### src/rtl/wii_blob_decoder.sv
// wii_blob_decoder: decodes one blob's x/y/size from an IR camera extended-mode report, with a stale-frame timeout.
// Define BLOB_AVG_EN to average each new sample with the previous committed one.
module wii_blob_decoder #(
  parameter int BLOB_SEL       = 0,
  parameter int TIMEOUT_CYCLES = 2000000
) (
  input  logic       clk,
  input  logic       reset,
  input  logic       frame_start,
  input  logic [7:0] data,
  input  logic       data_valid,
  output logic [9:0] x,
  output logic [9:0] y,
  output logic [3:0] size,
  output logic       xy_valid,
  output logic       stale
);
  localparam int CW = $clog2(TIMEOUT_CYCLES + 1);
  localparam logic [3:0] B0 = 4'(1 + 3 * BLOB_SEL);
  typedef enum logic [1:0] {IDLE, HDR, BODY, COMMIT} state_t;
  state_t state;
  logic [3:0] byte_idx;
  logic [9:0] sx, sy, nx, ny;
  logic [3:0] ss;
  logic [CW-1:0] cnt;
`ifdef BLOB_AVG_EN
  // A no-blob on either side makes the average meaningless, so pass the new sample through
  logic raw;
  assign raw = (y == 10'h3FF) || (sy == 10'h3FF);
  assign nx  = raw ? sx : 10'(({1'b0, x} + {1'b0, sx} + 11'd1) >> 1);
  assign ny  = raw ? sy : 10'(({1'b0, y} + {1'b0, sy} + 11'd1) >> 1);
`else
  assign nx = sx;
  assign ny = sy;
`endif
  always_ff @(posedge clk or negedge reset) begin
    if (!reset) begin
      state    <= IDLE;
      byte_idx <= '0;
      sx       <= '0;
      sy       <= '0;
      ss       <= '0;
      cnt      <= '0;
      x        <= 10'h3FF;
      y        <= 10'h3FF;
      size     <= '0;
      xy_valid <= 1'b0;
      stale    <= 1'b1;
    end else begin
      xy_valid <= 1'b0;
      if (state == COMMIT) begin
        x        <= nx;
        y        <= ny;
        size     <= ss;
        xy_valid <= 1'b1;
        stale    <= 1'b0;
        cnt      <= '0;
      end else if (cnt != CW'(TIMEOUT_CYCLES)) begin
        cnt <= cnt + CW'(1);
        if (cnt == CW'(TIMEOUT_CYCLES - 1)) begin
          stale <= 1'b1;
          x     <= 10'h3FF;
          y     <= 10'h3FF;
          size  <= '0;
        end
      end
      // A new frame_start always restarts parsing; in COMMIT the commit above still completes
      if (frame_start) begin
        state    <= data_valid ? BODY : HDR;
        byte_idx <= 4'd1;
      end else if (state == HDR) begin
        if (data_valid) begin
          state    <= BODY;
          byte_idx <= 4'd1;
        end
      end else if (state == BODY) begin
        if (data_valid) begin
          if (byte_idx == B0) sx[7:0] <= data;
          if (byte_idx == B0 + 4'd1) sy[7:0] <= data;
          if (byte_idx == B0 + 4'd2) {sy[9:8], sx[9:8], ss} <= data;
          if (byte_idx == 4'd12) state <= COMMIT;
          else byte_idx <= byte_idx + 4'd1;
        end
      end else if (state == COMMIT) begin
        state <= IDLE;
      end
    end
  end
endmodule

### config.mk
export PLATFORM = ihp-sg13g2
export DESIGN_NAME = wii_blob_decoder
export DESIGN_NICKNAME = d
export VERILOG_FILES = /design/src/rtl/wii_blob_decoder.sv
export SDC_FILE = /design/constraint.sdc
export NUM_CORES = 1
export LEC_CHECK = 0
export BUFFER_PORTS_ARGS = -buffer_cell sg13g2_buf_2
export CORE_MARGIN = 24
export CORE_UTILIZATION = 38
export CTS_CLUSTER_DIAMETER = 30
export DETAILED_ROUTE_END_ITERATION = 10
export GPL_TIMING_DRIVEN = 0
export PLACE_DENSITY_LB_ADDON = 0.08
export RECOVER_POWER = 25
export SKIP_CTS_REPAIR_TIMING = 1
export SYNTH_ARGS = -nofsm -noshare
export SYNTH_HDL_FRONTEND = slang
export SYNTH_SLANG_ARGS = --single-unit
### constraint.sdc
create_clock -name clk -period 1.6 [get_ports clk]
set_input_delay 0.08 -clock clk [delete_from_list [all_inputs] [get_ports clk]]
set_output_delay 0.08 -clock clk [all_outputs]
set_load 0.02 [all_outputs]
==> impl_results.md, run 1 <==
* Run status: complete, but fails checks
* Failing checks: max-fanout violations
* Starting Density at 39.7%
* Top cell type's share of synthesized area at 58.6%
* Pin count of the biggest net entering global routing at 17
* Main combinational cell family by area after synthesis: simple AND/OR/NAND/NOR gates
* Layout Nets at 464
* Die H at 178 um
* Critical path data required time at 1.81 ns
* Via/cell ratio at 5.89
* CTS tree: done
* Final Max Slew Viols at 0
* Ys flop type: dfrbpq_1
* Slowest-stage cell, CP: dfrbpq_1
* Remaining antenna violation count after routing at 0
* Top post-synthesis cells by area: dfrbpq_1 59%, mux2_1 6.8%, nor2_1 6.4%
* Starting DRT DRC Count at 84
* Compound-Gate Fraction of Synth Area at 8.54%
* Final WL at 11900 um
* Worst Hold Class: in -> async
* Wire length per cell at 26.2 um
* Critical path's largest stage delay at 0.26 ns
* Cts bufs inserted at 17
* First-pass DRT Iterations at 4
* Remaining global-route overflow at 0
* Latest clock arrival within the worst-skew pair at 0.34 ns
* RSZ-0062 raised after global routing: false
* Most used cell, CP: buf_8
* Syn Nets at 367
* Syn Inst Count at 355
* GRT Overall Usage at 5.38%
* Max FO, Critical Path at 8
* Worst slack, placed at -0.170 ns
* Detailed-placement wirelength estimate at 8810 um
* Highest ir drop seen on vdd at 5.24 mV
* Clk slew on worst S/H paths at 0.03 ns
* Sequential element share of the synthesized area at 58.6%
* Synthesis-stage register bit count at 77
* Hold WS at 0.281 ns
* Number of vias in the routed layout at 2668
* Clock sinks at 77
* FP Rows at 33
* Highest clock rate at 695 MHz
* Slew @ Worst Pin at 0.364 ns
* # port buffers at 37
* Cell variety after synth at 28
* Simple-Gate Fraction of Synth Area at 18.5%
* First-pass GRT wire length at 18800 um
* Area of the multi-input gates at 0.00233 mm^2
* Post-synthesis cell type with the largest combined area: dfrbpq_1
* Max Cap Viol at 0
* Residual DRC count at 0
* Worst slew margin at 85.5%
* Power Density at 672 mW/mm^2
* Synthesis-to-finish area growth at 18.2%
* Share of cells above drive strength 1 at 15.0%
* Worst setup SP type: flop
* Mapped cell area at 0.00644 mm^2
* Vias in the first global route at 2896
* Core area at 0.0162 mm^2
* Root Buffer: buf_4
* Syn Area/Cell at 18.1 um^2
* Worst setup EP type: flop
* Register area at 0.00377 mm^2
* Maximum buffer depth of the clock tree at 2
* Setup tns final at 0 ns
* Routability cong. at 0.461
* Die width at 178 um
* Filler Cell Count at 965
* Ys Warns at 1
* Ant diodes at 0
* Crit Path Category: reg -> reg
* Mux cell area share after synthesis at 6.76%
* Post-route minimum period at 1.44 ns
* Xor/xnor share of the synthesized area at 2.25%
* Final Skew at 0.00712 ns
* IO Count at 38
* Crit-path cells: and4_1 > nand4_1 > nor4_2 > buf_8 > buf_8 > buf_1 > nor2_1
* Initial antenna violation count at 0
* Setup violators final at 0
* Max-fanout violation count at 1
* # H-tree levels at 4
* Crit share post-route at 90.0%
* Die ar. at 0.0317 mm^2
* Hold Vio Cnt, Final at 0
* Pwr Total at 5.11 mW
* Num tapcells at 0
* Worst Path Arrival at 1.65 ns
* Worst setup margin at 0.160 ns
* Leak pwr at 579 nW
-- cells by family after synthesis --
logic type | Yosys count
AO/OA/AOI/OAI | 60
buffers and inverters | 49
XOR/XNOR | 10
multiplexers | 24
AND/OR/NAND/NOR | 135
flip-flops | 77
-- metrics by stage --
step | util, % | instance area, um^2 | cells
2_1_floorplan | - | 6440 | 355
3_3_place_gp | 41.7 | 6770 | 392
3_5_place_dp | 43.0 | 6980 | 420
4_1_cts | 45.5 | 7380 | 440
5_1_grt | 46.9 | 7610 | 453
6_report | 46.9 | 7610 | 453
-- state kept, by name, summed over array words and instances (netlist names) --
register and cells:
xy_valid 1, y 10, cnt 21, ss 4
size 4, stale 1, byte_idx 4, state 2
nx 10, x 10, ny 10
-- synthesized netlist by cell type (2+ instances only) --
cell and number:
nand3b_1 3, or3_1 10, buf_2 3, o21ai_1 20
or2_1 4, nor2b_1 5, nor4_1 4, nand3_1 5
nor3_1 8, nor2_1 57, buf_8 2, nand4_1 12
a21oi_1 38, xnor2_1 7, nand2b_1 5, xor2_1 3
dfrbpq_1 77, inv_1 32, buf_1 11, mux2_1 24
nand2_1 18
-- power breakdown --
group          total (mW)  switching [mW]  internal (mW)
Sequential           3.22           0.151           3.07
Clock                1.26           0.501          0.759
Combinational       0.636           0.341          0.294
-- critical path, delay by kind of cell, from the launching register on --
family                 cells  cell delay [ns]
DFF                        1             0.26
buffers and inverters      3             0.37
and+or+nand+nor            4             0.67
-- cell type report --
cell class              instances  share of cell area [%]
multi-input cells             229                    30.7
plain buffers                  17                    2.22
inverters                      32                    2.31
clock inverters                 3                   0.215
repair buffers                 78                    9.83
flip-flops and latches         77                    49.6
clock buffers                  17                    5.15
-- routing by layer --
layer   global-route usage [%]  part of all wire, %  vias to the layer above  routed length, um
Metal1                       -                    -                     1452                  -
Metal2                    12.5                   52                     1208               6140
Metal3                    9.31                   48                        8               5690
Metal4                       0                 0.25                        0                 30
Metal5                       0                    0                        -                  0
-- layout by cell type (no fill, tap or decap), types with 3 or more instances in the layout --
master         netlist  layout
or3_1               10      10
nand2b_1             5       5
nand4_1             12      12
nor2b_1              5       5
buf_2                3      44
buf_1               11      37
mux2_1              24      24
xor2_1               3       3
xnor2_1              7       7
buf_8                2      19
nor3_1               8       8
inv_1               32      34
dlygate4sd3_1        0      10
dfrbpq_1            77      77
nor2_1              57      57
o21ai_1             20      20
nand2_1             18      18
nand3_1              5       5
or2_1                4       4
nor4_1               4       3
nand3b_1             3       3
a21oi_1             38      38
-- final timing paths --
check	from	endpoint	slack, ns	cells after the start
setup / recovery	cnt[0]	x[2]	0.16	7
setup reg to reg	cnt[0]	x[2]	0.16	7
hold reg to reg	ss[3]	size[3]	0.29	2
max in group asynchronous	reset	cnt[0]	0.73	5
hold / removal	reset	state[1]	0.28	3
min in group clk	frame_start	byte_idx[2]	0.28	3
No activity file was read; power rests on OpenSTA's default activity.
==> inputs of run 2 (changes only) <==
- clock period: 1.6 -> 1.83 ns (I/O delays scaled with it)
==> run 2 against run 1 <==
The run still ends with max-fanout violations unresolved. Via count increased by 0.56%. Core utilization fell by 0.12 points. Sequential power shrank 13%. Wire length decreased by 0.22%. Clock skew about the same. Critical path type unchanged. Largest power group unchanged.
==> impl_results.md, run 2 (synthesized netlist as in run 1, its figures left out) <==
* Run status: complete, but fails checks (unchanged)
* Failing checks: max-fanout violations (unchanged)
* Vias in the first global route at 2896 (unchanged)
* Reg2Reg Depth at 9 (was 7)
* Max Cap Viol at 0 (unchanged)
* Worst setup SP type: flop (unchanged)
* Reg-to-reg slack, setup at 0.24 ns (was 0.16 ns)
* # port buffers at 37 (unchanged)
* Core area at 0.0162 mm^2 (unchanged)
* Commonest non-fill, non-tap cell in the layout: dfrbpq_1 (unchanged)
* Highest clock rate at 629 MHz (was 695 MHz)
* Num tapcells at 0 (unchanged)
* Hold Vio Cnt, Final at 0 (unchanged)
* Cts bufs inserted at 17 (unchanged)
* Remaining global-route overflow at 0 (unchanged)
* Worst slew margin at 85.4% (was 85.5%)
* Post-route minimum period at 1.59 ns (was 1.44 ns)
* Hold WS at 0.288 ns (was 0.281 ns)
* Leak pwr at 580 nW (was 579 nW)
* Worst R2R Start: state[0] (was cnt[0])
* Register area at 0.00377 mm^2 (unchanged)
* GRT Overall Usage at 5.38% (unchanged)
* Root Buffer: buf_4 (unchanged)
* Pin count of the biggest net entering global routing at 17 (unchanged)
* Setup violators final at 0 (unchanged)
* Max FO, Critical Path at 8 (unchanged)
* Worst setup EP type: flop (unchanged)
* Worst Hold Class: in -> async (unchanged)
* Wire length per cell at 26.1 um (was 26.2 um)
* Via/cell ratio at 5.92 (was 5.89)
* Routability cong. at 0.461 (unchanged)
* Maximum buffer depth of the clock tree at 2 (unchanged)
* Final Max Slew Viols at 0 (unchanged)
* Remaining antenna violation count after routing at 0 (unchanged)
* First-pass GRT wire length at 18800 um (unchanged)
* Most frequent cells in the layout: 77 x dfrbpq_1, 57 x nor2_1, 41 x buf_1 (was 77 x dfrbpq_1, 57 x nor2_1, 44 x buf_2)
* Die width at 178 um (unchanged)
* Layout Nets at 464 (unchanged)
* Share of cells above drive strength 1 at 13.7% (was 15.0%)
* First-pass DRT Iterations at 4 (unchanged)
* Final core utilization at 46.8% (was 46.9%)
* Detailed-placement wirelength estimate at 8810 um (unchanged)
* Residual DRC count at 0 (unchanged)
* Power Density at 589 mW/mm^2 (was 672 mW/mm^2)
* Starting DRT DRC Count at 91 (was 84)
* Latest clock arrival within the worst-skew pair at 0.34 ns (about the same)
* Number of vias in the routed layout at 2683 (was 2668)
* Initial antenna violation count at 0 (unchanged)
* Final WL at 11800 um (was 11900 um)
* Max-fanout violation count at 1 (unchanged)
* Setup tns final at 0 ns (unchanged)
* Starting Density at 39.7% (unchanged)
* Critical path data required time at 2.04 ns (was 1.81 ns)
* Clock sinks at 77 (unchanged)
* Reg2reg end: cnt[0] (was x[2])
* # H-tree levels at 4 (unchanged)
* Final Skew at 0.00693 ns (was 0.00712 ns)
* CTS tree: done (unchanged)
* Die H at 178 um (unchanged)
* Clk slew on worst S/H paths at 0.03 ns (about the same)
* RSZ-0062 raised after global routing: false (unchanged)
* Filler Cell Count at 965 (unchanged)
* Worst Path Arrival at 1.80 ns (was 1.65 ns)
* Crit Path Category: reg -> reg (unchanged)
* Die ar. at 0.0317 mm^2 (unchanged)
* Crit share post-route at 86.8% (was 90.0%)
* Number of flip-flops in the largest register at 21 (unchanged)
* Ant diodes at 0 (unchanged)
* Synthesis-to-finish area growth at 17.8% (was 18.2%)
* IO Count at 38 (unchanged)
* Pwr Total at 4.47 mW (was 5.11 mW)
* Area of the multi-input gates at 0.00232 mm^2 (was 0.00233 mm^2)
* Slew @ Worst Pin at 0.366 ns (was 0.364 ns)
* FP Rows at 33 (unchanged)
* Highest ir drop seen on vdd at 4.30 mV (was 5.24 mV)
* Reg with most FFs: cnt (unchanged)
-- run 2: changes by cell type in the layout (fill, tap and decap cells not counted) --
cell / before / now
nor4_2: 2 / 1
inv_1: 34 / 35
buf_2: 44 / 40
nor4_1: 3 / 4
buf_1: 37 / 41
inv_2: 1 / 0
-- run 2: cell type report --
| cell class | count | share of cell area [%] |
|---|---|---|
| clock inverters | 3 | 0.215 |
| multi-input cells | 229 | 30.6 |
| plain buffers | 17 | 2.22 |
| flip-flops and latches | 77 | 49.7 |
| inverters | 32 | 2.30 |
| clock buffers | 17 | 5.17 |
| repair buffers | 78 | 9.76 |
-- run 2: where the power goes --
group | switching [mW] | total [mW] | internal (mW)
Sequential | 0.130 | 2.81 | 2.68
Clock | 0.437 | 1.10 | 0.663
Combinational | 0.298 | 0.554 | 0.256
-- run 2: worst max-delay path by stage --
stage | slack [ns] | cells after the start | from | endpoint
finish | 0.24 | 9 | state[0] | cnt[0]
global route | 0.04 | 9 | state[0] | cnt[0]
CTS | 0.05 | 6 | cnt[0] | x[2]
detailed placement | 0.06 | 6 | cnt[0] | x[2]
global placement | 0.28 | 5 | cnt[0] | x[6]
floorplan | 0.60 | 5 | cnt[1] | x[0]
-- run 2: critical path, cell delays in order (launching register included) --
cell	delay [ns]
dfrbpq_1	0.17
buf_1	0.07
buf_1	0.16
nand2_1	0.12
buf_1	0.13
buf_1	0.18
inv_1	0.20
buf_1	0.14
buf_1	0.21
nor3_1	0.08
-- run 2: per-stage QoR --
step	area, um^2	std cells	setup slack (ns)
final	7590	453	0.241
after CTS	7380	440	0.0455
after floorplan	6440	355	0.597
after global routing	7590	453	0.0402
after detailed placement	6980	420	0.0605
after global placement	6770	392	0.278
-- run 2: routing by layer --
| layer | part of all wire (%) | GRT usage (%) | wire, um | up-vias |
|---|---|---|---|---|
| Metal5 | 0 | 0 | 0 | - |
| Metal4 | 0.059 | 0 | 7 | 0 |
| Metal1 | - | - | - | 1454 |
| Metal3 | 48 | 9.31 | 5720 | 8 |
| Metal2 | 52 | 12.5 | 6110 | 1221 |
